The PDK used here is ASAP7 with modified .lib files: the timing, capacitance and power values were changed, while the .lef, .gds and wire RC files are unchanged. All results below are for the modified .lib, and differ from what the original PDK gives.

### config.mk
export PLATFORM = asap7
export DESIGN_NAME = pll_reset_seq_flat
export DESIGN_NICKNAME = d
export VERILOG_FILES = /design/src/rtl/pll_reset_seq_if.sv /design/src/rtl/pll_reset_seq.sv /design/src/flat_wrapper.sv
export SDC_FILE = /design/constraint.sdc
export NUM_CORES = 1
export LEC_CHECK = 0
export ABC_AREA = 1
export BC_NLDM_LIB_FILES = /design/modified/asap7sc7p5t_AO_RVT_FF_nldm_211120.lib /design/modified/asap7sc7p5t_INVBUF_RVT_FF_nldm_220122.lib /design/modified/asap7sc7p5t_OA_RVT_FF_nldm_211120.lib /design/modified/asap7sc7p5t_SIMPLE_RVT_FF_nldm_211120.lib /design/modified/asap7sc7p5t_SEQ_RVT_FF_nldm_220123.lib
export CORE_MARGIN = 2
export CORE_UTILIZATION = 50
export CORNER = BC
export DETAILED_ROUTE_END_ITERATION = 10
export DONT_BUFFER_PORTS = 1
export PLACE_DENSITY = 0.78
export SYNTH_ARGS = -nofsm -noshare
export SYNTH_HDL_FRONTEND = slang
export SYNTH_SLANG_ARGS = --single-unit
### constraint.sdc
# times in ps, capacitances in fF
create_clock -name clk -period 530 [get_ports clk]
set_input_delay 106 -clock clk [delete_from_list [all_inputs] [get_ports clk]]
set_output_delay 106 -clock clk [all_outputs]
set_load 1 [all_outputs]
### src/rtl/pll_reset_seq_if.sv
// Control/status bundle between the PLL reset sequencer and its surroundings.
// The sequencer side uses the master modport; the PLL/system side uses slave.
interface pll_reset_seq_if #(
    parameter int NUM_STAGES = 3
);
    logic                  locked_in;
    logic                  clear_status;
    logic                  pll_rst;
    logic [NUM_STAGES-1:0] rstb_out;
    logic                  ready;
    logic                  lost_lock;
    logic [7:0]            retry_count;
    logic                  fail;

    modport master (
        input  locked_in,
        input  clear_status,
        output pll_rst,
        output rstb_out,
        output ready,
        output lost_lock,
        output retry_count,
        output fail
    );

    modport slave (
        output locked_in,
        output clear_status,
        input  pll_rst,
        input  rstb_out,
        input  ready,
        input  lost_lock,
        input  retry_count,
        input  fail
    );
endinterface

### src/rtl/pll_reset_seq.sv
// PLL reset sequencer: pulses the PLL reset, qualifies LOCKED, retries on timeout
// and releases staged active-low domain resets once lock has been stable.
module pll_reset_seq #(
    parameter int PLL_RST_CYCLES      = 16,
    parameter int LOCK_TIMEOUT_CYCLES = 65536,
    parameter int LOCK_STABLE_CYCLES  = 1024,
    parameter int NUM_STAGES          = 3,
    parameter int STAGE_GAP           = 16,
    parameter int MAX_RETRIES         = 0,
    parameter int CNT_WIDTH           = 20
) (
    input logic             clk,
    input logic             resetb,
    pll_reset_seq_if.master bus
);

    typedef enum logic [2:0] {
        ST_PLL_RESET = 3'd0,
        ST_WAIT_LOCK = 3'd1,
        ST_QUALIFY   = 3'd2,
        ST_RELEASE   = 3'd3,
        ST_RUN       = 3'd4,
        ST_FAIL      = 3'd5
    } state_e;

    localparam logic [CNT_WIDTH-1:0] RST_LAST     = CNT_WIDTH'(PLL_RST_CYCLES - 1);
    localparam logic [CNT_WIDTH-1:0] TIMEOUT_LAST = CNT_WIDTH'(LOCK_TIMEOUT_CYCLES - 1);
    localparam logic [CNT_WIDTH-1:0] STABLE_LAST  = CNT_WIDTH'(LOCK_STABLE_CYCLES - 1);
    localparam logic [CNT_WIDTH-1:0] RELEASE_LAST = CNT_WIDTH'(STAGE_GAP * NUM_STAGES - 1);

    state_e                 state_q, state_d;
    logic [CNT_WIDTH-1:0]   cnt_q, cnt_d;
    logic [1:0]             sync_q, sync_d;
    logic                   locked_s;

    logic                   pll_rst_q, pll_rst_d;
    logic [NUM_STAGES-1:0]  rstb_q, rstb_d;
    logic                   ready_q, ready_d;
    logic                   lost_lock_q, lost_lock_d;
    logic [7:0]             retry_q, retry_d;
    logic                   fail_q, fail_d;

    logic                   timeout_hit;
    logic                   lock_drop;
    logic [7:0]             retry_sat;

    // locked_in is asynchronous to clk; only the second flop is ever looked at.
    assign sync_d   = {sync_q[0], bus.locked_in};
    assign locked_s = sync_q[1];

    assign retry_sat = (retry_q == 8'hFF) ? 8'hFF : retry_q + 8'd1;

    // Next-state logic.
    // NOTE: every signal written here gets a default first so no path can infer a latch.
    always_comb begin
        state_d     = state_q;
        timeout_hit = 1'b0;
        lock_drop   = 1'b0;
        unique case (state_q)
            ST_PLL_RESET: begin
                if (cnt_q == RST_LAST) state_d = ST_WAIT_LOCK;
            end
            ST_WAIT_LOCK: begin
                if (locked_s) begin
                    state_d = ST_QUALIFY;
                end else if (cnt_q == TIMEOUT_LAST) begin
                    timeout_hit = 1'b1;
                    if (MAX_RETRIES != 0 && {24'd0, retry_sat} >= 32'(MAX_RETRIES))
                        state_d = ST_FAIL;
                    else
                        state_d = ST_PLL_RESET;
                end
            end
            ST_QUALIFY: begin
                if (!locked_s)                 state_d = ST_WAIT_LOCK;
                else if (cnt_q == STABLE_LAST) state_d = ST_RELEASE;
            end
            ST_RELEASE: begin
                if (!locked_s) begin
                    lock_drop = 1'b1;
                    state_d   = ST_PLL_RESET;
                end else if (cnt_q == RELEASE_LAST) begin
                    state_d = ST_RUN;
                end
            end
            ST_RUN: begin
                if (!locked_s) begin
                    lock_drop = 1'b1;
                    state_d   = ST_PLL_RESET;
                end
            end
            ST_FAIL: begin
                if (bus.clear_status) state_d = ST_PLL_RESET;
            end
            default: state_d = ST_PLL_RESET;
        endcase
    end

    // Every transition targets a different state, so a state change marks entry.
    assign cnt_d = (state_d != state_q) ? '0 : cnt_q + CNT_WIDTH'(1);

    // A lost-lock set beats a same-cycle clear; a clear beats a same-cycle retry increment.
    always_comb begin
        lost_lock_d = lost_lock_q;
        if (lock_drop)             lost_lock_d = 1'b1;
        else if (bus.clear_status) lost_lock_d = 1'b0;

        retry_d = retry_q;
        if (bus.clear_status) retry_d = 8'd0;
        else if (timeout_hit) retry_d = retry_sat;
    end

    // Outputs are decoded from the upcoming state so they are valid on its first cycle.
    always_comb begin
        pll_rst_d = 1'b0;
        rstb_d    = '0;
        ready_d   = 1'b0;
        fail_d    = 1'b0;
        unique case (state_d)
            ST_PLL_RESET: pll_rst_d = 1'b1;
            ST_RELEASE: begin
                for (int i = 0; i < NUM_STAGES; i++)
                    rstb_d[i] = (cnt_d >= CNT_WIDTH'(STAGE_GAP * (i + 1) - 1));
            end
            ST_RUN: begin
                rstb_d  = '1;
                ready_d = 1'b1;
            end
            ST_FAIL: begin
                pll_rst_d = 1'b1;
                fail_d    = 1'b1;
            end
            default: ;
        endcase
    end

    // NOTE: state is updated with non-blocking assignments so every flop samples pre-edge values.
    always_ff @(posedge clk or negedge resetb) begin
        if (!resetb) begin
            state_q     <= ST_PLL_RESET;
            cnt_q       <= '0;
            sync_q      <= '0;
            pll_rst_q   <= 1'b1;
            rstb_q      <= '0;
            ready_q     <= 1'b0;
            lost_lock_q <= 1'b0;
            retry_q     <= 8'd0;
            fail_q      <= 1'b0;
        end else begin
            state_q     <= state_d;
            cnt_q       <= cnt_d;
            sync_q      <= sync_d;
            pll_rst_q   <= pll_rst_d;
            rstb_q      <= rstb_d;
            ready_q     <= ready_d;
            lost_lock_q <= lost_lock_d;
            retry_q     <= retry_d;
            fail_q      <= fail_d;
        end
    end

    assign bus.pll_rst     = pll_rst_q;
    assign bus.rstb_out    = rstb_q;
    assign bus.ready       = ready_q;
    assign bus.lost_lock   = lost_lock_q;
    assign bus.retry_count = retry_q;
    assign bus.fail        = fail_q;

endmodule
### src/flat_wrapper.sv
// flat-port wrapper written by rule: the top's interface ports become plain ports
module pll_reset_seq_flat 
#(
    parameter int PLL_RST_CYCLES      = 16,
    parameter int LOCK_TIMEOUT_CYCLES = 65536,
    parameter int LOCK_STABLE_CYCLES  = 1024,
    parameter int NUM_STAGES          = 3,
    parameter int STAGE_GAP           = 16,
    parameter int MAX_RETRIES         = 0,
    parameter int CNT_WIDTH           = 20
)
  (clk, resetb, bus_locked_in, bus_clear_status, bus_pll_rst, bus_rstb_out, bus_ready, bus_lost_lock, bus_retry_count, bus_fail);
  pll_reset_seq_if #(.NUM_STAGES(NUM_STAGES)) bus_i ();
  input logic clk;
  input logic resetb;
  input wire logic [$bits(bus_i.locked_in)-1:0] bus_locked_in;
  input wire logic [$bits(bus_i.clear_status)-1:0] bus_clear_status;
  output wire logic [$bits(bus_i.pll_rst)-1:0] bus_pll_rst;
  output wire logic [$bits(bus_i.rstb_out)-1:0] bus_rstb_out;
  output wire logic [$bits(bus_i.ready)-1:0] bus_ready;
  output wire logic [$bits(bus_i.lost_lock)-1:0] bus_lost_lock;
  output wire logic [$bits(bus_i.retry_count)-1:0] bus_retry_count;
  output wire logic [$bits(bus_i.fail)-1:0] bus_fail;
  assign bus_i.locked_in = bus_locked_in;
  assign bus_i.clear_status = bus_clear_status;
  assign bus_pll_rst = bus_i.pll_rst;
  assign bus_rstb_out = bus_i.rstb_out;
  assign bus_ready = bus_i.ready;
  assign bus_lost_lock = bus_i.lost_lock;
  assign bus_retry_count = bus_i.retry_count;
  assign bus_fail = bus_i.fail;
  pll_reset_seq #(.PLL_RST_CYCLES(PLL_RST_CYCLES), .LOCK_TIMEOUT_CYCLES(LOCK_TIMEOUT_CYCLES), .LOCK_STABLE_CYCLES(LOCK_STABLE_CYCLES), .NUM_STAGES(NUM_STAGES), .STAGE_GAP(STAGE_GAP), .MAX_RETRIES(MAX_RETRIES), .CNT_WIDTH(CNT_WIDTH)) u_core (.clk(clk), .resetb(resetb), .bus(bus_i));
endmodule
### asap7_excerpts/config.mk
# From asap7/config.mk (excerpt)
# A value set with ?= is a default, which the design's own settings replace.
export DONT_USE_CELLS          = *x1p*_ASAP7* *xp*_ASAP7*
export DONT_USE_CELLS          += SDF* ICG*
export PLACE_DENSITY ?= 0.60
export MIN_ROUTING_LAYER       ?= M2
export MIN_CLK_ROUTING_LAYER   ?= M4
export MAX_ROUTING_LAYER       ?= M7
### asap7_excerpts/tech.lef
# From asap7/lef/asap7_tech_1x_201209.lef (excerpt)
LAYER M2
  TYPE ROUTING ;
  DIRECTION HORIZONTAL ;
  WIDTH 0.018 ;
  PITCH 0.045 0.036 ;
END M2
LAYER M3
  TYPE ROUTING ;
  DIRECTION VERTICAL ;
  PITCH 0.036 ;
  WIDTH 0.018 ;
END M3
LAYER M4
  TYPE ROUTING ;
  DIRECTION HORIZONTAL ;
  PITCH 0.048 ;
  WIDTH 0.024 ;
END M4
LAYER M5
  TYPE ROUTING ;
  DIRECTION VERTICAL ;
  PITCH 0.048 ;
  WIDTH 0.024 ;
END M5
LAYER M6
  TYPE ROUTING ;
  DIRECTION HORIZONTAL ;
  PITCH 0.064 ;
  WIDTH 0.032 ;
END M6
LAYER M7
  TYPE ROUTING ;
  DIRECTION VERTICAL ;
  PITCH 0.064 ;
  WIDTH 0.032 ;
  TYPE ROUTING ;
  DIRECTION VERTICAL ;
END M7
# From asap7/lef/asap7sc7p5t_28_R_1x_220121a.lef (excerpt)
SITE asap7sc7p5t
  CLASS CORE ;
  SIZE 0.054 BY 0.270 ;
END asap7sc7p5t
### asap7_excerpts/setRC.tcl
# From asap7/setRC.tcl (excerpt)
# kohm/um and fF/um, for estimates until the routed wires are extracted.
set_layer_rc -layer M2 -resistance 4.62311E-02 -capacitance 1.84542E-01
set_layer_rc -layer M3 -resistance 3.63251E-02 -capacitance 1.53955E-01
set_layer_rc -layer M4 -resistance 2.03083E-02 -capacitance 1.89434E-01
set_layer_rc -layer M5 -resistance 1.93005E-02 -capacitance 1.71593E-01
set_layer_rc -layer M6 -resistance 1.18619E-02 -capacitance 1.76146E-01
set_layer_rc -layer M7 -resistance 1.25311E-02 -capacitance 1.47030E-01
set_wire_rc -signal -resistance 3.23151E-02 -capacitance 1.73323E-01
set_wire_rc -clock -resistance 5.13971E-02 -capacitance 1.44549E-01
### asap7_excerpts/modified/cells.lib
/* Modified .lib (not the original ASAP7 values) */
/* Excerpt of the modified library that the flow read. It holds, for a selection of cell families,
   the type with the most total area after synthesis of the first run. Some cells of the worst setup
   path after synthesis of the first run are included. Delay tables are given for some arcs of that
   path, cut to the rows and columns near its slews and loads. Where several tables fit an arc's
   edges, the slowest sets its delay; tables that set no delay on this path are left out. The other
   tables are samples, cut to their first index points. All files have the units and conditions of
   the first. Other cells, attributes and tables are omitted. */
/* /design/modified/asap7sc7p5t_AO_RVT_FF_nldm_211120.lib (modified) */
library (asap7sc7p5t_AO_RVT_FF_nldm_211120) {
  delay_model : table_lookup;
  capacitive_load_unit (1,ff);
  leakage_power_unit : "1pW";
  time_unit : "1ps";
  voltage_unit : "1V";
  nom_voltage : 0.77;
  lu_table_template (delay_template_7x7_x1) {
    variable_1 : input_net_transition;
    variable_2 : total_output_net_capacitance;
  }
  cell (AOI211x1_ASAP7_75t_R) {
    area : 0.17496;
    leakage_power () {
      value : 32.1148;
    }
    pin (Y) {
      direction : output;
      function : "(!A1 * !B * !C) + (!A2 * !B * !C)";
      max_capacitance : 46.08;
      timing () {
        related_pin : "A1";
        timing_sense : negative_unate;
        timing_type : combinational;
        cell_rise (delay_template_7x7_x1) {
          index_1 ("5, 10, 20");
          index_2 ("0.72, 1.44, 2.88");
          values ( \
            "10.7818, 13.868, 19.9799", \
            "11.9587, 15.059, 21.1808", \
            "13.6954, 17.0223, 23.24" \
          );
        }
      }
    }
    pin (A1) {
      direction : input;
      capacitance : 0.924928;
    }
    pin (A2) {
      direction : input;
      capacitance : 1.00697;
    }
    pin (B) {
      direction : input;
      capacitance : 0.984824;
    }
    pin (C) {
      direction : input;
      capacitance : 1.07028;
    }
  }
}
/* /design/modified/asap7sc7p5t_INVBUF_RVT_FF_nldm_220122.lib (modified) */
library (asap7sc7p5t_INVBUF_RVT_FF_nldm_211120) {
  lu_table_template (delay_template_7x7_x1) {
    variable_1 : input_net_transition;
    variable_2 : total_output_net_capacitance;
  }
  power_lut_template (power_template_7x7_x1) {
    variable_1 : input_transition_time;
    variable_2 : total_output_net_capacitance;
  }
  cell (BUFx2_ASAP7_75t_R) {
    area : 0.0729;
    leakage_power () {
      value : 67.8433;
    }
    pin (Y) {
      direction : output;
      function : "A";
      max_capacitance : 92.16;
    }
    pin (A) {
      direction : input;
      capacitance : 0.507797;
    }
  }
  cell (BUFx3_ASAP7_75t_R) {
    area : 0.08748;
    pin (Y) {
      direction : output;
      function : "A";
      max_capacitance : 92.16;
      timing () {
        related_pin : "A";
        timing_sense : positive_unate;
        timing_type : combinational;
        cell_fall (delay_template_7x7_x1) {
          index_1 ("5, 10, 20");
          index_2 ("5.76, 11.52");
          values ( \
            "17.8223, 23.0038", \
            "19.5592, 24.7428", \
            "22.8917, 28.0891" \
          );
        }
      }
    }
    pin (A) {
      direction : input;
      capacitance : 0.610291;
    }
  }
  cell (INVx1_ASAP7_75t_R) {
    area : 0.04374;
    leakage_power () {
      value : 19.8959;
    }
    pin (Y) {
      direction : output;
      function : "!A";
      max_capacitance : 46.08;
      internal_power () {
        related_pin : "A";
        rise_power (power_template_7x7_x1) {
          index_1 ("5, 10");
          index_2 ("0.72, 1.44");
          values ( \
            "0.140503, 0.144705", \
            "0.13528, 0.137809" \
          );
        }
      }
    }
    pin (A) {
      direction : input;
      capacitance : 0.512787;
    }
  }
  cell (INVx3_ASAP7_75t_R) {
    area : 0.0729;
    pin (Y) {
      direction : output;
      function : "!A";
      max_capacitance : 92.16;
      timing () {
        related_pin : "A";
        timing_sense : negative_unate;
        timing_type : combinational;
        cell_rise (delay_template_7x7_x1) {
          index_1 ("5, 10, 20, 40");
          index_2 ("2.88, 5.76");
          values ( \
            "6.95082, 10.1339", \
            "8.91001, 12.2426", \
            "11.649, 16.0206", \
            "15.573, 21.4558" \
          );
        }
      }
    }
    pin (A) {
      direction : input;
      capacitance : 1.46959;
    }
  }
}
/* /design/modified/asap7sc7p5t_OA_RVT_FF_nldm_211120.lib (modified) */
library (asap7sc7p5t_OA_RVT_FF_nldm_211120) {
  lu_table_template (delay_template_7x7_x1) {
    variable_1 : input_net_transition;
    variable_2 : total_output_net_capacitance;
  }
  cell (OA21x2_ASAP7_75t_R) {
    area : 0.10206;
    leakage_power () {
      value : 119.577;
    }
    pin (Y) {
      direction : output;
      function : "(A1 * B) + (A2 * B)";
      max_capacitance : 92.16;
    }
    pin (A1) {
      direction : input;
      capacitance : 0.500869;
    }
    pin (A2) {
      direction : input;
      capacitance : 0.525277;
    }
    pin (B) {
      direction : input;
      capacitance : 0.51542;
    }
  }
  cell (OAI21x1_ASAP7_75t_R) {
    area : 0.11664;
    pin (Y) {
      direction : output;
      function : "(!A1 * !A2) + (!B)";
      max_capacitance : 46.08;
      timing () {
        related_pin : "B";
        timing_sense : negative_unate;
        timing_type : combinational;
        when : "(!A1 * A2)";
        cell_fall (delay_template_7x7_x1) {
          index_1 ("10, 20, 40");
          index_2 ("1.44, 2.88");
          values ( \
            "11.8027, 15.4951", \
            "14.791, 19.1941", \
            "18.6559, 24.3899" \
          );
        }
      }
    }
    pin (A1) {
      direction : input;
      capacitance : 1.00376;
    }
    pin (A2) {
      direction : input;
      capacitance : 0.873925;
    }
    pin (B) {
      direction : input;
      capacitance : 1.1169;
    }
  }
}
/* /design/modified/asap7sc7p5t_SIMPLE_RVT_FF_nldm_211120.lib (modified) */
library (asap7sc7p5t_SIMPLE_RVT_FF_nldm_250407) {
  lu_table_template (delay_template_7x7) {
    variable_1 : input_net_transition;
    variable_2 : total_output_net_capacitance;
  }
  power_lut_template (power_template_7x7) {
    variable_1 : input_transition_time;
    variable_2 : total_output_net_capacitance;
  }
  cell (AND3x1_ASAP7_75t_R) {
    area : 0.08748;
    cell_leakage_power : 51.5858;
    leakage_power () {
      value : 51.5858;
    }
    pin (Y) {
      direction : output;
      function : "(A * B * C)";
      max_capacitance : 46.08;
    }
    pin (A) {
      direction : input;
      capacitance : 0.496525;
    }
    pin (B) {
      direction : input;
      capacitance : 0.46546;
    }
    pin (C) {
      direction : input;
      capacitance : 0.490517;
    }
  }
  cell (AND4x1_ASAP7_75t_R) {
    area : 0.10206;
    pin (Y) {
      direction : output;
      function : "(A * B * C * D)";
      max_capacitance : 46.08;
      timing () {
        related_pin : "A";
        timing_sense : positive_unate;
        timing_type : combinational;
        cell_rise (delay_template_7x7) {
          index_1 ("10, 20, 40");
          index_2 ("0.72, 1.44");
          values ( \
            "30.6917, 35.0754", \
            "34.6303, 38.9941", \
            "40.3821, 44.8283" \
          );
        }
      }
    }
    pin (A) {
      direction : input;
      capacitance : 0.499768;
    }
    pin (B) {
      direction : input;
      capacitance : 0.466533;
    }
    pin (C) {
      direction : input;
      capacitance : 0.465204;
    }
    pin (D) {
      direction : input;
      capacitance : 0.478843;
    }
  }
  cell (NAND2x1_ASAP7_75t_R) {
    area : 0.08748;
    cell_leakage_power : 48.195;
    leakage_power () {
      value : 48.195;
    }
    pin (Y) {
      direction : output;
      function : "(!A) + (!B)";
      max_capacitance : 46.08;
    }
    pin (A) {
      direction : input;
      capacitance : 0.863184;
    }
    pin (B) {
      direction : input;
      capacitance : 0.86444;
    }
  }
  cell (NAND2x2_ASAP7_75t_R) {
    area : 0.1458;
    pin (Y) {
      direction : output;
      function : "(!A) + (!B)";
      max_capacitance : 92.16;
      timing () {
        related_pin : "A";
        timing_sense : negative_unate;
        timing_type : combinational;
        cell_rise (delay_template_7x7) {
          index_1 ("20, 40");
          index_2 ("1.44, 2.88");
          values ( \
            "19.8048, 23.7409", \
            "26.5314, 31.5936" \
          );
        }
      }
    }
    pin (A) {
      direction : input;
      capacitance : 1.67927;
    }
    pin (B) {
      direction : input;
      capacitance : 1.77741;
    }
  }
  cell (NOR2x1_ASAP7_75t_R) {
    area : 0.08748;
    cell_leakage_power : 38.992;
    leakage_power () {
      value : 38.992;
    }
    pin (Y) {
      direction : output;
      function : "(!A * !B)";
      max_capacitance : 46.08;
      timing () {
        related_pin : "B";
        timing_sense : negative_unate;
        timing_type : combinational;
        cell_fall (delay_template_7x7) {
          index_1 ("10, 20, 40");
          index_2 ("0.72, 1.44, 2.88, 5.76");
          values ( \
            "8.22874, 10.5239, 14.5919, 22.4807", \
            "10.2199, 13.2547, 18.1079, 26.1131", \
            "12.8948, 16.8396, 23.2086, 33.1228" \
          );
        }
      }
      internal_power () {
        related_pin : "B";
        rise_power (power_template_7x7) {
          index_1 ("5, 10");
          index_2 ("0.72, 1.44, 2.88");
          values ( \
            "0.798404, 0.816856, 0.831695", \
            "0.77789, 0.793192, 0.813357" \
          );
        }
      }
    }
    pin (A) {
      direction : input;
      capacitance : 0.827974;
    }
    pin (B) {
      direction : input;
      capacitance : 0.839184;
    }
  }
  cell (OR4x1_ASAP7_75t_R) {
    area : 0.10206;
    cell_leakage_power : 58.7295;
    leakage_power () {
      value : 58.7295;
    }
    pin (Y) {
      direction : output;
      function : "(A) + (B) + (C) + (D)";
      max_capacitance : 46.08;
      timing () {
        related_pin : "A";
        timing_sense : positive_unate;
        timing_type : combinational;
        cell_rise (delay_template_7x7) {
          index_1 ("5, 10, 20");
          index_2 ("0.72, 1.44, 2.88");
          values ( \
            "15.9092, 19.194, 25.3544", \
            "18.1823, 21.4711, 27.6495", \
            "21.3158, 24.6701, 30.9012" \
          );
        }
      }
    }
    pin (A) {
      direction : input;
      capacitance : 0.650361;
    }
    pin (B) {
      direction : input;
      capacitance : 0.607509;
    }
    pin (C) {
      direction : input;
      capacitance : 0.606211;
    }
    pin (D) {
      direction : input;
      capacitance : 0.624139;
    }
  }
  cell (TIEHIx1_ASAP7_75t_R) {
    area : 0.04374;
    cell_leakage_power : 0.605392;
    leakage_power () {
      value : 0.605392;
    }
    pin (H) {
      direction : output;
      function : "1";
    }
  }
  cell (XOR2x2_ASAP7_75t_R) {
    area : 0.16038;
    cell_leakage_power : 105.672;
    leakage_power () {
      value : 105.672;
    }
    pin (Y) {
      direction : output;
      function : "(A * !B) + (!A * B)";
      max_capacitance : 92.16;
      timing () {
        related_pin : "A";
        timing_sense : non_unate;
        timing_type : combinational;
        cell_rise (delay_template_7x7) {
          index_1 ("5, 10, 20");
          index_2 ("1.44, 2.88");
          values ( \
            "30.0428, 33.4051", \
            "31.9511, 35.3188", \
            "35.27, 38.6405" \
          );
        }
      }
    }
    pin (A) {
      direction : input;
      capacitance : 0.91616;
    }
    pin (B) {
      direction : input;
      capacitance : 0.995201;
    }
  }
}
/* /design/modified/asap7sc7p5t_SEQ_RVT_FF_nldm_220123.lib (modified) */
library (asap7sc7p5t_SEQ_RVT_FF_nldm_220123) {
  lu_table_template (delay_template_7x7) {
    variable_1 : input_net_transition;
    variable_2 : total_output_net_capacitance;
  }
  power_lut_template (passive_power_template_7x1) {
    variable_1 : input_transition_time;
  }
  cell (DFFASRHQNx1_ASAP7_75t_R) {
    area : 0.37908;
    leakage_power () {
      value : 137.283;
    }
    pin (QN) {
      direction : output;
      function : "IQN";
      max_capacitance : 46.08;
      timing () {
        related_pin : "CLK";
        timing_sense : non_unate;
        timing_type : rising_edge;
        cell_rise (delay_template_7x7) {
          index_1 ("5, 10");
          index_2 ("0.72, 1.44");
          values ( \
            "53.9381, 59.0947", \
            "56.1501, 61.3215" \
          );
        }
      }
    }
    pin (CLK) {
      direction : input;
      capacitance : 0.347175;
      internal_power () {
        when : "(!D * !RESETN * !SETN * !QN)";
        rise_power (passive_power_template_7x1) {
          index_1 ("5, 10");
          values ( \
            "0.478335, 0.471414" \
          );
        }
      }
    }
    pin (D) {
      direction : input;
      capacitance : 0.430166;
    }
    pin (RESETN) {
      direction : input;
      capacitance : 0.554007;
    }
    pin (SETN) {
      direction : input;
      capacitance : 0.803477;
    }
    ff (IQN,IQNN) {
      clear : "!SETN";
      clocked_on : "CLK";
      next_state : "!D";
      preset : "!RESETN";
    }
  }
}
Results with the modified .lib:
# Cells and area after synthesis of the first run, for the excerpt's cell types
# lib_cell count total_area_um2
set synth_cells_by_type {}
lappend synth_cells_by_type {DFFASRHQNx1 40 15.163}
lappend synth_cells_by_type {NOR2x1 59 5.161}
lappend synth_cells_by_type {INVx1 76 3.324}
lappend synth_cells_by_type {NAND2x1 27 2.362}
lappend synth_cells_by_type {XOR2x2 11 1.764}
lappend synth_cells_by_type {OA21x2 15 1.531}
lappend synth_cells_by_type {OAI21x1 10 1.166}
lappend synth_cells_by_type {AOI211x1 6 1.050}
lappend synth_cells_by_type {AND3x1 10 0.875}
lappend synth_cells_by_type {BUFx2 4 0.292}
lappend synth_cells_by_type {NAND2x2 2 0.292}
lappend synth_cells_by_type {INVx3 2 0.146}
lappend synth_cells_by_type {AND4x1 1 0.102}
lappend synth_cells_by_type {OR4x1 1 0.102}
lappend synth_cells_by_type {BUFx3 1 0.087}
lappend synth_cells_by_type {TIEHIx1 1 0.044}
lappend synth_cells_by_type {{other types (13)} 48 6.415}
lappend synth_cells_by_type {total 314 39.876}

# Worst setup path after synthesis of the first run, arc by arc
# No wires, ideal clock.
dict set report synth_path_start {
  kind {input-to-reg}
  input_arrival_ps 106.0
}
# lib_cell pins edges input_slew_ps output_load_fF cell_delay_ps
set synth_arcs {}
lappend synth_arcs {BUFx3 A->Y fall->fall 0.0 7.00 17.2}
lappend synth_arcs {INVx3 A->Y fall->rise 15.9 3.87 11.9}
lappend synth_arcs {AND4x1 A->Y rise->rise 14.7 0.51 31.2}
lappend synth_arcs {BUFx2 A->Y rise->rise 14.5 1.58 17.1}
lappend synth_arcs {INVx1 A->Y rise->fall 8.8 1.63 9.9}
lappend synth_arcs {OAI21x1 B->Y fall->rise 12.6 0.84 8.1}
lappend synth_arcs {NOR2x1 B->Y rise->fall 20.4 1.63 14.0}
lappend synth_arcs {INVx2 A->Y fall->rise 16.7 1.67 9.9}
lappend synth_arcs {OAI21x1 A2->Y rise->fall 11.6 7.68 27.1}
lappend synth_arcs {NOR2x2 B->Y fall->rise 50.9 4.96 24.4}
lappend synth_arcs {OAI21x1 B->Y rise->fall 32.2 2.15 19.7}
lappend synth_arcs {INVx2 A->Y fall->rise 24.6 1.09 10.0}
lappend synth_arcs {NOR3x1 A->Y rise->fall 11.6 1.63 12.6}
lappend synth_arcs {NAND2x2 A->Y fall->rise 23.7 2.52 24.2}
lappend synth_arcs {NOR2x1 B->Y rise->fall 26.6 0.87 11.8}
lappend synth_arcs {OAI21x1 A2->Y fall->rise 13.0 0.43 10.8}
dict set report synth_capture {
  t_arrival_ps 365.7
  t_required_ps 507.5
  setup_slack_ps 141.8
}

Results with the modified .lib:
==> results of run 1 <==
==> worst max path at each step <==
stage,startpoint,to,slack [ps],cells past startpoint
after detailed placement,u_core.cnt_q[0],u_core.bus.rstb_out[2],130,16
after global routing,u_core.cnt_q[0],u_core.bus.rstb_out[0],105,16
after floorplan,bus_clear_status,u_core.bus.rstb_out[0],142,16
after CTS,u_core.cnt_q[0],u_core.bus.rstb_out[2],126,16
after global placement,u_core.cnt_q[0],u_core.bus.rstb_out[2],135,16
final,u_core.cnt_q[0],u_core.bus.rstb_out[2],130,16
==> layer usage <==
metal | vias up | GRT usage [%] | share of wire, %
M7 | - | 0 | 0
M6 | 0 | 0 | 0
M5 | 0 | 0.980 | 1.7
M4 | 17 | 1.77 | 8.0
M3 | 85 | 9.62 | 52
M2 | 1328 | 9.35 | 38
M1 | 980 | - | -
==> cell families after synthesis <==
| logic type | synth area share (%) |
|---|---|
| compound gates | 15.0 |
| simple gates | 31.0 |
| xor+xnor | 5.63 |
| buf+inv | 10.2 |
| other cells | 0.110 |
| flops | 38.0 |
==> power by group <==
part	total [mW]	switching, mW	internal, mW
logic	0.113	0.0689	0.0442
clock network	0.0393	0.0273	0.0120
registers	0.135	0.0105	0.125
==> per-stage QoR <==
step,cell area (µm²),setup slack (ps)
2_1_floorplan,41.6,142
5_1_grt,43.6,105
3_3_place_gp,43.1,135
3_5_place_dp,43.1,130
6_report,43.6,130
4_1_cts,43.6,126
==> cell usage after synthesis <==
cell type	instances
AND2x2	5
AND3x1	10
AND4x1	1
AO211x2	1
AO21x1	7
AO31x2	2
AOI211x1	6
AOI21x1	7
BUFx2	4
BUFx3	1
DFFASRHQNx1	40
INVx1	76
INVx2	2
INVx3	2
INVx5	1
NAND2x1	27
NAND2x2	2
NOR2x1	59
NOR2x2	5
NOR3x1	12
NOR3x2	1
OA211x2	1
OA21x2	15
OAI21x1	10
OR2x2	1
OR4x1	1
TIEHIx1	1
XNOR2x2	3
XOR2x2	11
==> critical path, cell delays in order, from the launching register on <==
cell and delay [ps]:
DFFASRHQNx1 78, NOR2x2 17, INVx3 12, NOR2x2 20
NAND2x2 37, NOR2x2 17, AOI21x1 12, NOR2x1 12
NOR2x1 15, OAI21x1 35, NOR2x2 27, OAI21x1 22
INVx2 11, NOR3x1 13, NAND2x2 25, NOR2x1 13
OAI21x1 12
==> registers in the layout (all words and copies together) (netlist names) <==
signal,cells
u_core.bus.rstb_out,3
u_core.bus.lost_lock,1
u_core.bus.pll_rst,1
u_core.bus.ready,1
u_core.sync_q,2
u_core.bus.retry_count,8
u_core.cnt_q,20
u_core.state_q,3
u_core.bus.fail,1
==> layout make-up <==
| class | count | area share, % |
|---|---|---|
| tie | 40 | 4.02 |
| tap | 64 | 4.28 |
| clock inverter | 1 | 0.134 |
| clock buffer | 6 | 1.00 |
| multi-input combinational | 187 | 47.3 |
| sequential | 40 | 34.8 |
| inverter | 81 | 8.47 |
==> impl_metrics.tcl, run 1 <==
set metrics [dict create \
    rsz0062_at_grt "no" \
    multi_input_area_um2 20.6 \
    placed_cells 412 \
    gr-usage-all-layers_pct 4.49 \
    gp_congestion 0.525 \
    grt_max_degree 41 \
    cts_tree "done" \
    ys_seq_elements 40 \
    drc 0 \
    hold_buffers 0 \
    worstMarginPinSlew_ps 81.2 \
    drt_wl_total_um 572 \
    vias 2410 \
    areaGrowthSynthToFinish_pct 9.25 \
    cp-start-kind "register" \
    status "completed" \
    worstRegToRegCells 16 \
    r2r-start "u_core.cnt_q[0]" \
    fin_cells 419 \
    final_cell_mix "76 x INVx1, 59 x NOR2x1, 40 x DFFASRHQNx1, 40 x TIEHIx1, 27 x NAND2x1" \
    rows 32 \
    top_level_ports 19 \
    fill_cells 401 \
    ctsHtreeMaxLevel 2 \
    hp-class "in2async" \
    postLayoutCoreUtil_pct 56.9 \
    layout-drive-gt1-share_pct 16.6 \
    rr_endpoint "u_core.bus.rstb_out[2]" \
    post-cts-setup-buffer-count 0 \
    finalCritPeriodShare_pct 75.6 \
    drt_iter0_drc 41 \
    drv_slew 0 \
    ir_drop_v 0.00263 \
    critPathRequiredTime_ps 550 \
    die_area_um2 167 \
    die_x_um 12.9 \
    antenna_left 0 \
    synth_area_per_cell_um2 0.127 \
    num-nets-final 359 \
    register_area_um2 15.2 \
    fin_crit_ps 400 \
    start_util_pct 52.1 \
    place_hpwl_um 463 \
    p_per_area_nw_per_um2 6610 \
    ctsRootBufferMaster "BUFx2" \
    setup_violations 0 \
    p_leak_nw 15.9 \
    insertion_delay_ps 38 \
    fmax_mhz 2500 \
    numCtsBuffers 5 \
    via_per_inst 5.75 \
    ff2ff_setup_slack_ps 130 \
    hold_slack_ps 36.5 \
    cp_max_fo 8 \
    synth_cell_type_count 29 \
    setup_tns_ps 0 \
    cp-end-kind "register" \
    ctsResizeCount 0 \
    syn_inst 314 \
    drt_pre_antenna_iters 2 \
    synth_area_leader_cell "DFFASRHQNx1" \
    wl_per_cell_um 1.37 \
    netlist.area_leader.share_pct 38.0 \
    grt_pass1_wl_um 1010 \
    m3_wirelength_um 299 \
    fin_worst_skew_ps 2.56 \
    layout_commonest_cell "INVx1" \
    wl_m4_um 46 \
    cts.path.max_buffers 2 \
    synth_area_leaders "DFFASRHQNx1 38%, NOR2x1 13%, INVx1 8.3%" \
    cap_violations 0 \
    grt_pass1_vias 2331 \
    die_y_um 12.9 \
    gr-total-overflow 0 \
    hold_viol 0 \
    cp.arrival_ps 421 \
    crit_type "reg2reg" \
    ys_warn_count 1 \
    antennaDiodeCount 0 \
    p_total_mw 0.288 \
    m2_length_um 216 \
    clkSinkCount 40 \
    netlist_area_um2 39.9 \
    portBuffers 0 \
    yosysSeqAreaShare_pct 38.0 \
    core_um2 76.5 \
    slew_headroom_pct 74.6 \
    clkTransAtPathRegs_ps 21 \
]
Power figures use the tool's default switching activity.
==> run 2, diff against run 1 <==
- ABC_AREA: 1 -> 0
- clock period: 530 -> 415 ps (I/O delays scaled with it)
Results with the modified .lib:
==> run 2 against run 1 <==
  * Critical path depth is 8 lower
  * Synthesized cell count fell by 18%
  * Sequential share of layout area is 3.6 points higher
  * Register-to-register slack worse by 110 ps
  * Count of clock-buffer cells in the layout fell by 1
  * Largest cell class unchanged
==> impl_metrics.tcl, run 2 <==
set metrics [dict create \
    status "completed" \
    core_um2 67.4 \
    drt_pre_antenna_iters 2 \
    wl_per_cell_um 1.63 \
    cp-end-kind "register" \
    finalCritPeriodShare_pct 96.2 \
    crit_chain "OR4x1 -> OR3x2 -> OR4x1 -> XOR2x2 -> OR5x1 -> OA211x2 -> OR3x1 -> OA21x2" \
    vias 2441 \
    layout-drive-gt1-share_pct 21.9 \
    drc 0 \
    m2_length_um 221 \
    gp_congestion 0.568 \
    post-cts-setup-buffer-count 0 \
    p_per_area_nw_per_um2 8250 \
    ir_drop_v 0.00209 \
    ys_seq_elements 40 \
    rows 30 \
    crit_type "reg2reg" \
    start_util_pct 52.4 \
    largest_register_ffs 20 \
    cp_max_fo 4 \
    gr-total-overflow 0 \
    p_leak_nw 16.1 \
    setup_ws_ps 15.9 \
    top_level_ports 19 \
    numCtsBuffers 5 \
    grt_pass1_vias 2161 \
    cp-start-kind "register" \
    areaGrowthSynthToFinish_pct 11.6 \
    fin_worst_skew_ps 3.27 \
    regMostFlops "u_core.cnt_q" \
    place_hpwl_um 451 \
    ctsResizeCount 0 \
    portBuffers 0 \
    ctsHtreeMaxLevel 2 \
    clkSinkCount 40 \
    num-nets-final 305 \
    hp-class "in2async" \
    fin_crit_ps 399 \
    synth_area_per_cell_um2 0.137 \
    slew_headroom_pct 69.4 \
    cp.arrival_ps 435 \
    die_x_um 12.4 \
    synth-main-ff-cell "DFFASRHQNx1" \
    clkTransAtPathRegs_ps 24 \
    ff2ff_setup_slack_ps 16 \
    fmax_mhz 2510 \
    syn_inst 257 \
    antennaDiodeCount 0 \
    r2r-start "u_core.cnt_q[3]" \
    p_total_mw 0.326 \
    synth_area_leaders "DFFASRHQNx1 43%, AND3x1 7.2%, BUFx2 4.3%" \
    rsz0062_at_grt "no" \
    yosysMostFrequentCell "DFFASRHQNx1" \
    hold_buffers 0 \
    drt_iter0_drc 84 \
    ys_warn_count 1 \
    drv_slew 0 \
    cp_common_cell "OR4x1" \
    worstRegToRegCells 8 \
    final_cell_mix "40 x DFFASRHQNx1, 40 x TIEHIx1, 29 x AND3x1, 28 x INVx1, 20 x BUFx3" \
    top_layer "M5" \
    insertion_delay_ps 40 \
    worstMarginPinSlew_ps 98.0 \
    critPathRequiredTime_ps 451 \
    crit_slowest_cell "DFFASRHQNx1" \
    critPathLaunch "u_core.cnt_q[3]" \
    synthXorXnorAreaFrac_pct 3.63 \
    setup_violations 0 \
    synth_compound_area_share_pct 14.4 \
    wl_m4_um 58 \
    grt_pass1_wl_um 987 \
    yosysSeqAreaShare_pct 42.9 \
    cap_violations 0 \
    hold_slack_ps 10.9 \
    post-place-ws_ps 21.3 \
    synth_common_cells "40 x DFFASRHQNx1, 29 x AND3x1, 28 x INVx1" \
    hold_viol 0 \
    die_y_um 12.4 \
    m3_wirelength_um 292 \
    rr_endpoint "u_core.bus.rstb_out[1]" \
    synth_cell_type_count 29 \
    synth_comb_area_leader "simple AND/OR/NAND/NOR gates" \
    cts.path.max_buffers 2 \
    netlist_area_um2 35.3 \
    die_area_um2 154 \
    antenna_left 0 \
    synth_area_leader_cell "DFFASRHQNx1" \
    synthAdderAreaFrac_pct 0 \
    fill_cells 341 \
    async_flop_share_pct 100 \
    max_stage_delay_ps 73 \
    setup_tns_ps 0 \
    netlist.area_leader.share_pct 42.9 \
    ctsRootBufferMaster "BUFx2" \
    drt_wl_total_um 591 \
    via_per_inst 6.74 \
    yosys.area_share.simple_pct 30.7 \
    gr-usage-all-layers_pct 4.80 \
    grt_max_degree 41 \
    cts_tree "done" \
]
## run 2: metrics by stage
step | area [µm²] | cells | util (%)
after floorplan | 37.0 | 296 | -
after global placement | 38.9 | 354 | 57.7
after detailed placement | 38.9 | 354 | 57.7
after CTS | 39.4 | 362 | 58.5
after global routing | 39.4 | 362 | 58.5
final | 39.4 | 362 | 58.5
## run 2: cells by family after synthesis
family | after synthesis
xor gates and xnor gates | 8
buffers and inverters | 50
and+or+nand+nor | 114
AOI/OAI and AO/OA | 44
other | 1
DFF | 40
## run 2: layer usage
| layer | up-vias | GRT usage (%) |
|---|---|---|
| M1 | 926 | - |
| M2 | 1354 | 11.2 |
| M3 | 142 | 9.41 |
| M4 | 19 | 1.52 |
| M5 | 0 | 1.31 |
| M6 | 0 | 0 |
| M7 | - | 0 |
## run 2: worst max-delay path by stage
stage	end	slack, ps	cells past startpoint
6_report	u_core.bus.rstb_out[1]	16	8
5_1_grt	u_core.bus.rstb_out[1]	7	8
4_1_cts	u_core.bus.rstb_out[1]	17	8
3_5_place_dp	u_core.bus.rstb_out[1]	21	8
3_3_place_gp	u_core.bus.rstb_out[1]	26	8
2_1_floorplan	u_core.bus.rstb_out[1]	0.2	8
## run 2: area by class of cell
cell class              count  area [µm²]  share of cell area, %
repair buffers             20        1.75                   4.44
well taps                  60        1.75                   4.44
flip-flops and latches     40        15.2                   38.4
clock inverters             3       0.219                  0.555
inverters                  28        1.22                   3.11
clock buffers               5       0.365                  0.924
multi-input cells         166        17.2                   43.7
tie cells                  40        1.75                   4.44
## run 2: power breakdown
| part | internal, mW | switching, mW | total [mW] |
|---|---|---|---|
| Combinational | 0.0512 | 0.0589 | 0.110 |
| Sequential | 0.150 | 0.0114 | 0.161 |
| Clock | 0.0158 | 0.0386 | 0.0544 |
## run 2: critical path, delay by kind of cell (launching register included)
| family | cells | cell delay [ps] |
|---|---|---|
| flops | 1 | 73 |
| xor+xnor | 1 | 33 |
| simple gates | 5 | 233 |
| compound gates | 2 | 56 |
==> run 3, diff against run 2 <==
- PLACE_DENSITY: 0.78 -> 0.68
Results with the modified .lib:
==> run 3 against run 2 <==
  * Critical path depth is 1 higher
  * Count of clock-buffer cells in the layout is 2 higher
  * Final area is 0.26% higher
  * Clock skew is 0.16 ps higher
  * Setup slack better by 2.1 ps
  * Maximum frequency is 0.52% higher
  * Clock power is 8.6% higher
  * Hold slack better by 1.1 ps
  * Sequential cell count stayed put
  * Sequential power hardly changed
  * Utilization is 0.15 points higher
  * First-iteration DRC count is 29% higher
==> impl_metrics.tcl, run 3 (synthesis gave the netlist of run 2 again) <==
set metrics [dict create \
    p_leak_nw 16.2 \
    grt_pass1_vias 2166 \
    areaGrowthSynthToFinish_pct 11.9 \
    gr-usage-all-layers_pct 4.90 \
    hold_buffers 0 \
    m2_length_um 249 \
    finalCritPeriodShare_pct 95.7 \
    crit_type "reg2reg" \
    rr_endpoint "u_core.bus.rstb_out[0]" \
    drt_iter0_drc 108 \
    ctsHtreeMaxLevel 2 \
    gr-total-overflow 0 \
    cap_violations 0 \
    ctsResizeCount 0 \
    portBuffers 0 \
    ff2ff_setup_slack_ps 18 \
    drv_slew 0 \
    ctsRootBufferMaster "BUFx2" \
    ir_drop_v 0.00197 \
    cp_max_fo 10 \
    die_x_um 12.4 \
    final_cell_mix "40 x DFFASRHQNx1, 40 x TIEHIx1, 29 x AND3x1, 28 x INVx1, 21 x BUFx3" \
    regMostFlops "u_core.cnt_q" \
    clkTransAtPathRegs_ps 23 \
    rows 30 \
    placed_cells 355 \
    insertion_delay_ps 39 \
    postLayoutCoreUtil_pct 58.7 \
    worstRegToRegCells 9 \
    crit_chain "AND4x1 -> AND4x1 -> NOR2x1 -> OR3x1 -> AND3x1 -> BUFx3 -> AND2x2 -> AO21x1 -> OA21x2" \
    die_area_um2 154 \
    via_per_inst 6.72 \
    grt_max_degree 41 \
    cts.path.max_buffers 2 \
    status "completed" \
    wl_m4_um 43 \
    cts_tree "done" \
    worstMarginPinSlew_ps 95.7 \
    drc 0 \
    num-nets-final 306 \
    largest_register_ffs 20 \
    vias 2432 \
    rsz0062_at_grt "no" \
    drt_wl_total_um 620 \
    place_hpwl_um 455 \
    max_stage_delay_ps 78 \
    fmax_mhz 2520 \
    clkSinkCount 40 \
    gp_congestion 0.579 \
    fill_cells 379 \
    path_delay_family "simple AND/OR/NAND/NOR gates" \
    layout-drive-gt1-share_pct 21.9 \
    path_buf_inv 1 \
    post-cts-setup-buffer-count 0 \
    hold_slack_ps 12.0 \
    antenna_left 0 \
    cp.arrival_ps 434 \
    p_per_area_nw_per_um2 8300 \
    die_y_um 12.4 \
    hp-class "in2async" \
    m3_wirelength_um 308 \
    top_level_ports 19 \
    cp-end-kind "register" \
    grt_pass1_wl_um 1010 \
    setup_tns_ps 0 \
    r2r-start "u_core.cnt_q[19]" \
    fin_worst_skew_ps 3.43 \
    cp_common_cell "AND4x1" \
    setup_violations 0 \
    cp-start-kind "register" \
    fin_cells 362 \
    critPathRequiredTime_ps 452 \
    antennaDiodeCount 0 \
    numCtsBuffers 5 \
    drt_pre_antenna_iters 4 \
    start_util_pct 52.4 \
    slew_headroom_pct 70.1 \
    crit_slowest_cell "DFFASRHQNx1" \
    wl_per_cell_um 1.71 \
    core_um2 67.4 \
    hold_viol 0 \
    fin_crit_ps 397 \
]
run 3: cell count changes in the layout (fill, tap and decap cells not counted):
cell and change:
BUFx5 +2, BUFx3 +1, INVx3 -3
run 3: worst max-delay path by stage:
stage | startpoint | endpoint | slack, ps | depth (start not counted)
detailed placement | u_core.cnt_q[3] | u_core.bus.rstb_out[1] | 23 | 9
global route | u_core.cnt_q[19] | u_core.bus.rstb_out[0] | 4 | 9
CTS | u_core.cnt_q[19] | u_core.bus.rstb_out[0] | 20 | 9
global placement | u_core.cnt_q[19] | u_core.bus.rstb_out[0] | 26 | 9
floorplan | u_core.cnt_q[4] | u_core.bus.rstb_out[1] | 0.2 | 8
finish | u_core.cnt_q[19] | u_core.bus.rstb_out[0] | 18 | 9
run 3: layout make-up:
type                       instances  area [µm²]  share of cell area [%]
multi-input combinational        166        17.2                    43.5
sequential                        40        15.2                    38.3
timing repair buffer              21        1.84                    4.65
tap                               60        1.75                    4.42
tie                               40        1.75                    4.42
inverter                          28        1.22                    3.10
clock buffer                       7       0.598                    1.51
run 3: through the flow:
step / area [µm²] / setup slack [ps] / power (mW)
2_1_floorplan: 37.0 / 0.178 / 0.253
3_3_place_gp: 38.9 / 26.4 / 0.273
3_5_place_dp: 38.9 / 23.3 / 0.273
4_1_cts: 39.5 / 19.7 / 0.328
5_1_grt: 39.5 / 4.07 / 0.338
6_report: 39.5 / 17.9 / 0.328
run 3: report_power, final:
group          internal, mW  switching (mW)  leakage (nW)  total [mW]
sequential            0.150          0.0113          2.94       0.161
clock                0.0231          0.0360         0.322      0.0591
combinational        0.0486          0.0596          13.0       0.108
run 3: layer usage:
| layer | track usage, % | up-vias | part of all wire (%) |
|---|---|---|---|
| M1 | - | 927 | - |
| M2 | 11.4 | 1350 | 40 |
| M3 | 9.72 | 135 | 50 |
| M4 | 1.47 | 20 | 6.9 |
| M5 | 1.26 | 0 | 3.1 |
| M6 | 0 | 0 | 0 |
| M7 | 0 | - | 0 |
